$ cat config.mk
export PLATFORM = ihp-sg13g2
export DESIGN_NAME = gen_toggle_cover_collector
export DESIGN_NICKNAME = d
export VERILOG_FILES = /design/src/rtl/cover_pkg.sv /design/src/rtl/cover_prio_enc.sv /design/src/rtl/gen_toggle_cover_collector.sv
export SDC_FILE = /design/constraint.sdc
export NUM_CORES = 1
export LEC_CHECK = 0
export ABC_AREA = 0
export BUFFER_PORTS_ARGS = -buffer_cell sg13g2_buf_1
export CORE_UTILIZATION = 30
export CTS_CLUSTER_SIZE = 8
export DETAILED_ROUTE_END_ITERATION = 12
export PLACE_DENSITY = 0.49
export SLEW_MARGIN = 40
export SYNTH_ARGS = -nofsm -noshare
export SYNTH_HDL_FRONTEND = slang
export SYNTH_HIERARCHICAL = 1
export SYNTH_SLANG_ARGS = --single-unit
$ cat constraint.sdc
create_clock -name clock -period 5.8 [get_ports clock]
set_clock_uncertainty 0.1 [all_clocks]
set_input_delay 1.16 -clock clock [delete_from_list [all_inputs] [get_ports clock]]
set_output_delay 1.16 -clock clock [all_outputs]
set_load 0.02 [all_outputs]
$ cat src/rtl/cover_pkg.sv
// Shared constants and helpers for the toggle cover collectors.
// Global sizing, index type, popcount and width helpers.
package cover_pkg;

  localparam int COVER_TOTAL = 8065;
  localparam int IDX_W       = 32;
  localparam int MAX_W       = 1024;

  typedef logic [IDX_W-1:0] cover_idx_t;

  function automatic int clog2_min1(input int n);
    return (n > 1) ? $clog2(n) : 1;
  endfunction

  function automatic logic [10:0] popcount(
    input logic [MAX_W-1:0] v
  );
    logic [10:0] c;
    c = '0;
    for (int i = 0; i < MAX_W; i++) begin
      c = c + {10'd0, v[i]};
    end
    return c;
  endfunction

endpackage

$ cat src/rtl/cover_prio_enc.sv
// Lowest-set-bit encoder.
// Gives any-set flag, bit position and one-hot mask.
module cover_prio_enc
  import cover_pkg::*;
#(
  parameter int WIDTH = 9,
  localparam int POS_W = clog2_min1(WIDTH)
) (
  input  logic [WIDTH-1:0] in_bits,
  output logic             any,
  output logic [POS_W-1:0] pos,
  output logic [WIDTH-1:0] onehot
);

  always_comb begin
    any    = |in_bits;
    onehot = in_bits & (~in_bits + WIDTH'(1));
    pos    = '0;
    for (int i = WIDTH - 1; i >= 0; i--) begin
      if (in_bits[i]) pos = POS_W'(i);
    end
  end

endmodule

$ cat src/rtl/gen_toggle_cover_collector.sv
// Sticky toggle cover collector: dedups first hits and
// streams their global indices lowest-first on valid/ready.
module gen_toggle_cover_collector
  import cover_pkg::*;
#(
  parameter int WIDTH       = 9,
  parameter int COVER_INDEX = 0,
  parameter int COVER_TOTAL = cover_pkg::COVER_TOTAL,
  parameter int IDX_W       = 32,
  localparam int CNT_W      = $clog2(WIDTH + 1),
  localparam int POS_W      = clog2_min1(WIDTH)
) (
  input  logic             clock,
  input  logic             reset,
  input  logic [WIDTH-1:0] valid,
  input  logic             enable,
  input  logic             clear,
  output logic             out_valid,
  input  logic             out_ready,
  output logic [IDX_W-1:0] out_index,
  output logic [CNT_W-1:0] hit_count,
  output logic             all_covered
);

  if (COVER_INDEX + WIDTH > COVER_TOTAL) begin : g_range_chk
    $error("cover group exceeds COVER_TOTAL");
  end

  logic [WIDTH-1:0] hit_q, hit_d;
  logic [WIDTH-1:0] pend_q, pend_d;
  logic [CNT_W-1:0] cnt_q, cnt_d;
  logic [WIDTH-1:0] new_w;
  logic [WIDTH-1:0] acc_mask;
  logic [WIDTH-1:0] low_oh;
  logic [POS_W-1:0] low_pos;
  logic             any_pend;

  cover_prio_enc #(.WIDTH(WIDTH)) u_prio (
    .in_bits (pend_q),
    .any     (any_pend),
    .pos     (low_pos),
    .onehot  (low_oh)
  );

  always_comb begin
    new_w    = valid & ~hit_q & {WIDTH{enable}};
    acc_mask = (any_pend && out_ready) ? low_oh : '0;
    hit_d    = hit_q | new_w;
    pend_d   = (pend_q | new_w) & ~acc_mask;
    cnt_d    = cnt_q + CNT_W'(popcount(MAX_W'(new_w)));
    if (reset || clear) begin
      hit_d  = '0;
      pend_d = '0;
      cnt_d  = '0;
    end
  end

  always_ff @(posedge clock) begin
    hit_q  <= hit_d;
    pend_q <= pend_d;
    cnt_q  <= cnt_d;
  end

  assign out_valid   = any_pend;
  assign out_index   = IDX_W'(COVER_INDEX) + IDX_W'(low_pos);
  assign hit_count   = cnt_q;
  assign all_covered = (cnt_q == CNT_W'(WIDTH));

endmodule
Word-level counts from Yosys, hierarchy flattened
Cells that the tools add are included.

operators by class
  bitwise operators = 9
  reduce and logical (&&, ||, !) cells = 3
  muxes and demuxes = 10
  add/sub/neg operators = 10
  equality and inequality tests = 1

operators by type and width
  cell                                          count
  AND 9 bit                                     4
  two-way mux 4 bit                             9
  inverter 9 bit                                3
  adder 4 x 1 -> 4 bit                          5
  bitwise OR 9 bit                              2
  adder 9 x 1 -> 9 bit (second input constant)  1
  two-way mux 9 bit                             1
  OR reduction 9 bit                            1
  adder 3 x 1 -> 4 bit                          1
  adder 4 bit                                   1
  equality test 4 bit (second input constant)   1
  adder 2 x 1 -> 3 bit                          1
  adder 1 x 1 -> 2 bit                          1
  logical AND 1 bit                             1
  logical OR 1 bit                              1

storage, ports and cells
  bits of input ports = 14
  output and inout port bits = 38
  register bits = 22

Longest topological paths before layout
Gate-level depths: netlist of the first run.

  depth in word-level cells = 12
  gate-level depth with buffers = 12
  depth with buffers taken out = 10

Cells and area by module
Netlist of the first run, hierarchy kept.

modules (own cells, without submodules)
  module                      cells an instance  seq. area each (um^2)  area each (um^2)  instances
  gen_toggle_cover_collector  200                1077.8                 2723.3            1
  cover_prio_enc              29                 0.0                    274.0             1

Worst setup path after synthesis of the first run
OpenSTA, ideal clock, no wires.

  kind = input -> register
  from = input port valid[6]
  to = register cnt_q[3] (netlist: hit_count[3])
  stages = 10
  path buffers = 0
  arrival = 2.501 ns
  required time = 5.574 ns
  slack = 3.073 ns
  path through = nor2b_2 -> xnor2_1 -> xnor2_1 -> nand2_1 -> a22oi_1 -> xnor2_1 -> or3_1 -> nand4_1 -> o21ai_1 -> a21oi_1

on the way
  word-level cells in the longest chain between the ends = 6

RTL lines
  item                                RTL line                          text
  from (decl)                         gen_toggle_cover_collector.sv:15  input logic [WIDTH-1:0] valid,
  AND 9 bit (2 in series)             gen_toggle_cover_collector.sv:46  new_w = valid & ~hit_q & {WIDTH{enable}};
  adder 4 x 1 -> 4 bit (3 in series)  cover_pkg.sv:21                   c = c + {10'd0, v[i]};
  adder 4 bit                         gen_toggle_cover_collector.sv:50  cnt_d = cnt_q + CNT_W'(popcount(MAX_W'(new_w)));
  to (signal assigned)                gen_toggle_cover_collector.sv:61  cnt_q <= cnt_d;
  to (decl)                           gen_toggle_cover_collector.sv:31  logic [CNT_W-1:0] cnt_q, cnt_d;

Every way passes these cells.
A chain may end at the register's enable or synchronous reset.

Worst setup path in the final report of the first run
  from = input port enable
  to = register cnt_q[3] (netlist: hit_count[3])

on the way
  word-level cells in the longest chain between the ends = 10

RTL lines
  item                                RTL line                          text
  from (decl)                         gen_toggle_cover_collector.sv:16  input logic enable,
  AND 9 bit *                         gen_toggle_cover_collector.sv:46
  adder 1 x 1 -> 2 bit                cover_pkg.sv:21
  adder 2 x 1 -> 3 bit                cover_pkg.sv:21
  adder 3 x 1 -> 4 bit                cover_pkg.sv:21
  adder 4 x 1 -> 4 bit (4 in series)  cover_pkg.sv:21
  adder 4 x 1 -> 4 bit *              cover_pkg.sv:21
  adder 4 bit *                       gen_toggle_cover_collector.sv:50

Mark *: on every way between the ends. The rest lies on a longest branch, timed or not.

==> results by group, run 1 <==
GRT
  – Initial antenna violation count: 0
  – First-pass GRT wire length: 8820 um
  – Vias in the first global route: 1473
  – Gr usage total: 4.386%
  – Largest net degree at the start of global routing: 9
  – Gr ovfl total: 0

Layout
  – N_diodes: 0
  – Area growth syn-to-layout: 12.17%
  – Nets: 290
  – Non-Filler Instances: 276
  – Finished Cell Area: 3362 um2
  – Most common cell after layout, fill and taps aside: buf_1
  – Most frequent cells in the layout: buf_1, tielo, nor2_1
  – Layout cell share with drive strength beyond 1: 4.710%

Critical path
  – Crit-path max cell delay: 220 ps
  – Critical-path top delay cell: xor2_1
  – Nature of the critical path endpoint: flop
  – Critical path origin: enable
  – R2R Path End: hit_count[3]
  – Peak fanout along the critical path: 8
  – Worst Setup Start Kind: primary input
  – RR Startpoint: hit_q[6]
  – Reg2Reg Setup Slack: 3820 ps
  – Worst-case reg-to-reg path depth: 10
  – Data arrival, critical path: 2940 ps
  – Data required, critical path: 5760 ps
  – Crit path cell chain: buf_1, buf_1, buf_1, inv_1, a21oi_1, xor2_1, xor2_1, xnor2_1, or3_1, nand4_1, o21ai_1, a21oi_1
  – Worst Setup Path Type: primary input to flop
  – Crit-path most repeated cell: buf_1

STA
  – Tmin final: 2980 ps
  – Hold Slack: 183.6 ps
  – Final Cycle Share: 51.38%
  – Fin. Hold Viols: 0
  – Post-route setup TNS: 0 ps
  – Final setup fails: 0
  – Final Worst Setup Slack: 2820 ps
  – Worst-Margin Slew: 325.6 ps
  – Worst slew margin: 87.01%
  – Fmax: 335.6 MHz
  – Max-fanout violation count: 0
  – Slew Limit Fails: 0
  – RSZ-0062 raised after global routing: false

Placement
  – # placed instances: 269
  – Placed cell areas: 3279 um2
  – Port Buf Inserts: 23
  – Setup slack at placement: 2641 ps
  – RePlAce Congestion: 0.4743
  – Final HPWL from detailed placement: 4842 um

Route
  – Via/cell ratio: 5.156
  – WL Metal4: 83 um
  – Number of routed nets with antenna violations: 0
  – DR WL/cell: 21.29 um
  – Metal2 wire length: 3068 um
  – Total number of vias: 1423
  – Drt drc: 0
  – Top Metal Used: Metal4
  – DRT Pass-1 Iters: 4
  – Final WL: 5875 um
  – DR WL Metal3: 2723 um
  – Number of DRC markers in iteration 0: 52

Clock network
  – CTS tree: built
  – Post-CTS Setup Bufs: 0
  – PostCTS Resize Cnt: 0
  – Hold Buf Count CTS: 0
  – H-tree levels: 2
  – Max Root-Sink Buffers: 2
  – Clock latency on the worst-skew pair: 190 ps
  – CTS Buf Count: 5
  – Root buffer cell: buf_4
  – Clock sink count: 22
  – Clock transition at path regs: 50 ps

Power
  – Sw frac: 25.73%
  – LEAKAGE: 398.8 nW
  – Max VDD drop: 0.0006821 V
  – Flop pwr share: 58.3%
  – Clk pwr share: 18.6%
  – Int Pwr: 0.0002803 W
  – Sw Pwr: 0.00009723 W
  – Power density cells: 112.4 nW/um2
  – Combinational cell fraction of total power: 23.1%

Synth
  – Top-area cell type share of the netlist area: 35.96%
  – Seq/Total Area, Yosys: 35.96%
  – Avg Cell Area, Syn: 13.09 um2
  – Cell area after synthesis: 2997 um2
  – Top post-synthesis cells by area: dfrbpq_1, buf_1, nor2_1
  – Distinct cells, synth: 34
  – Leading area contributor after synthesis: dfrbpq_1
  – Yosys reg bits: 22
  – Synth warn: 4
  – Cells after Synth: 229

Floorplanning
  – Io pins: 52
  – Die Wd: 135.0 um
  – Initial Utilization: 30.69%
  – TAP cells: 0
  – Die Y: 135.0 um
  – # rows: 26
  – Core Box Area: 9765 um2
  – DIE AREA: 18210 um2

Run status
  – Status: complete, no violations

Worst hold path
  – Hold endpoint: hit_q[8]
  – Hold Path Class: flop to flop
  – Hold path startpoint: hit_q[8]
  – Hold Path Stages: 2

Job
  – Number of max-cap violations: 0
[how the worst max path moves through the flow]
stage                         to  slack, ps
floorplan           hit_count[3]       3070
global placement    hit_count[3]       2690
detailed placement  hit_count[3]       2640
CTS                 hit_count[3]       2830
global route        hit_count[3]       2650
finish              hit_count[3]       2820
[kinds of logic after synthesis]
| family | count (synthesis) | synth area share (%) |
|---|---|---|
| other | 2 | 0.4843 |
| flip-flops | 22 | 35.96 |
| multiplexers | 3 | 1.937 |
| AO/OA/AOI/OAI | 38 | 13.01 |
| XOR/XNOR | 15 | 7.264 |
| AND/OR/NAND/NOR | 91 | 28.21 |
| buffers and inverters | 58 | 13.14 |
[routing by layer]
| metal | vias up | GRT usage (%) |
|---|---|---|
| Metal1 | 785 | - |
| Metal3 | 12 | 7.304 |
| Metal2 | 626 | 10.61 |
| Metal4 | 0 | 0 |
| Metal5 | - | 0 |
[synthesized netlist by cell type (all sizes together)]
library cell  count
dfrbpq           22
tielo             1
buf              38
and3              4
xor2              4
nor4              3
a21o              1
nand4             3
nor2             28
nor2b             9
o21ai            11
or2               2
inv              20
nand2b            8
and4              2
mux2              3
nand2            14
a221oi            7
and2              3
or3               2
nand3             3
xnor2            11
tiehi             1
nand3b            7
a21oi            17
nor3              3
a22oi             2
[through the flow]
stage	total power [W]	utilization, %
finish	0.0003779	34.43
floorplan	0.0002937	-
detailed placement	0.0003097	33.57
global placement	0.0003097	33.57
CTS	0.0003815	34.43
global route	0.0003973	34.43
[cell type report]
cell class | instances | area [um2]
multi-input cells | 147 | 1511
inverters | 20 | 108.9
flip-flops and latches | 22 | 1078
fillers | 700 | 6403
repair buffers | 30 | 217.7
clock inverters | 2 | 10.89
clock buffers | 5 | 72.58
tie cells | 50 | 362.9
[power groups by stage]
stage	sequential, W	clock, W	combinational [W]
after floorplan	0.000224	0	0.0000701
after global placement	0.000223	0	0.0000864
after detailed placement	0.000223	0	0.0000866
after CTS	0.000220	0.0000745	0.0000870
after global routing	0.000221	0.0000795	0.0000968
final	0.000220	0.0000702	0.0000874
[flip-flops by register name, summed over array words and instances, names as in the netlist]
signal     cells
hit_q          9
hit_count      4
pend_q         9
[critical path, delay by kind of cell]
family | cells | cell delay, ps
xor+xnor | 3 | 560
buf+inv | 4 | 490
simple gates | 2 | 330
compound gates | 3 | 400
Power figures use the tool's default switching activity.
==> run 2, diff against run 1 <==
--- a/config.mk
+++ b/config.mk
@@ -10,7 +10,7 @@
 export CORE_UTILIZATION = 30
 export CTS_CLUSTER_SIZE = 8
 export DETAILED_ROUTE_END_ITERATION = 12
-export PLACE_DENSITY = 0.49
+export PLACE_DENSITY = 0.51
 export SLEW_MARGIN = 40
 export SYNTH_ARGS = -nofsm -noshare
 export SYNTH_HDL_FRONTEND = slang
==> constraint.sdc (replaced) <==
create_clock -name clock -period 2.65 [get_ports clock]
set_clock_uncertainty 0.1 [all_clocks]
set_input_delay 0.53 -clock clock [delete_from_list [all_inputs] [get_ports clock]]
set_output_delay 0.53 -clock clock [all_outputs]
set_load 0.02 [all_outputs]
==> results by group, run 2 (synthesis results as in run 1) <==
Clock network
  – CTS tree: built
  – Clock latency on the worst-skew pair: 200 ps
  – PostCTS Resize Cnt: 0
  – Max Root-Sink Buffers: 2
  – Root buffer cell: buf_4
  – CTS Buf Count: 5
  – Hold Buf Count CTS: 0
  – Clock transition at path regs: 50 ps
  – H-tree levels: 2
  – Clock sink count: 22
  – Post-CTS Setup Bufs: 0

Route
  – Number of routed nets with antenna violations: 0
  – Drt drc: 0
  – Via/cell ratio: 5.101
  – Number of DRC markers in iteration 0: 82
  – DRT Pass-1 Iters: 3
  – Final WL: 5625 um
  – Total number of vias: 1418
  – DR WL/cell: 20.23 um

STA
  – RSZ-0062 raised after global routing: false
  – Max-fanout violation count: 0
  – Final setup fails: 0
  – Worst-Margin Slew: 302.6 ps
  – Post-route setup TNS: 0 ps
  – Slew Limit Fails: 0
  – Final Cycle Share: 83.22%
  – Fin. Hold Viols: 0
  – Tmin final: 2205 ps
  – Worst slew margin: 87.93%
  – Fmax: 453.5 MHz

Floorplanning
  – Die Y: 135.0 um
  – Die Wd: 135.0 um
  – DIE AREA: 18210 um2
  – Io pins: 52
  – TAP cells: 0
  – # rows: 26
  – Core Box Area: 9765 um2
  – Initial Utilization: 30.69%

Critical path
  – Worst Setup Start Kind: primary input
  – Nature of the critical path endpoint: flop
  – Data required, critical path: 2630 ps
  – Top Family by Delay on Critical Path: XOR/XNOR gates
  – Critical-path top delay cell: xor2_1
  – Worst Setup Path Type: primary input to flop
  – Critical path origin: valid[2]
  – Data arrival, critical path: 2180 ps
  – Crit path cell chain: buf_1, nor2b_1, o21ai_1, a21oi_1, xor2_1, xor2_1, xnor2_1, or3_1, nand4_1, o21ai_1, a21oi_1
  – Crit-path max cell delay: 220 ps
  – WP buf/inv: 1
  – Peak fanout along the critical path: 4
  – RR Startpoint: hit_q[8]

GRT
  – Initial antenna violation count: 0
  – Most used routing layer: Metal2
  – GR Layer Usage Metal4: 0%
  – Gr usage total: 4.279%
  – Grt Metal2 use: 10.69%
  – Vias in the first global route: 1440
  – Global-route Metal3 utilization: 6.869%
  – Gr ovfl total: 0
  – First-pass GRT wire length: 8496 um
  – Largest net degree at the start of global routing: 9

Layout
  – Finished Cell Area: 3377 um2
  – Layout fillers: 668
  – Area growth syn-to-layout: 12.65%
  – Layout cell share with drive strength beyond 1: 4.676%
  – Nets: 292
  – N_diodes: 0
  – Most frequent cells in the layout: buf_1, tielo, nor2_1
  – Core Util, Final: 34.58%
  – Most common cell after layout, fill and taps aside: buf_1

Placement
  – RePlAce Congestion: 0.4565
  – Port Buf Inserts: 23
  – Placed cell areas: 3293 um2
  – Final HPWL from detailed placement: 4587 um

Worst hold path
  – Hold Path Class: flop to flop
  – Hold path startpoint: hit_q[7]

Power
  – LEAKAGE: 403.4 nW
  – Max VDD drop: 0.001541 V
  – Power density cells: 244.8 nW/um2

Job
  – Number of max-cap violations: 0

Run status
  – Status: complete, no violations
-- run 2: tightest hold or removal path: stages, from the launching register on --
cell and delay (ps):
dfrbpq_1 180, a21oi_1 40, nor2_1 30
-- run 2: report_power, final --
group / internal [W] / total (W) / switching [W]
logic: 0.0000722 / 0.000187 / 0.000115
registers: 0.000470 / 0.000482 / 0.0000121
clock network: 0.0000721 / 0.000157 / 0.0000849
-- run 2: cell type report --
type	count	area [um2]	area share [%]
multi-input combinational	147	1511	44.76
sequential	22	1078	31.92
tie	50	362.9	10.75
timing repair buffer	32	232.2	6.878
inverter	20	108.9	3.224
clock buffer	5	72.58	2.149
clock inverter	2	10.89	0.3224
-- run 2: final timing paths --
check                 end  slack (ps)  cells past startpoint
max          hit_count[3]         440                     11
min              hit_q[7]         190                      2
max reg2reg  hit_count[3]         700                     10
min reg2reg      hit_q[7]         190                      2
-- run 2: per-stage QoR --
step           hold WS (ps)  cells  setup slack [ps]   power, W
6_report              185.1    278             444.7  0.0008266
3_5_place_dp          172.5    271             241.8  0.0006740
3_3_place_gp          174.2    271             270.7  0.0006759
5_1_grt               202.0    278             250.3  0.0008689
4_1_cts               186.4    278             455.8  0.0008320
2_1_floorplan         159.4    277             553.2  0.0006427
-- run 2: layer usage --
metal	vias up	routed length [um]
Metal1	791	-
Metal2	619	3158
Metal3	8	2446
Metal4	0	21
Metal5	-	0
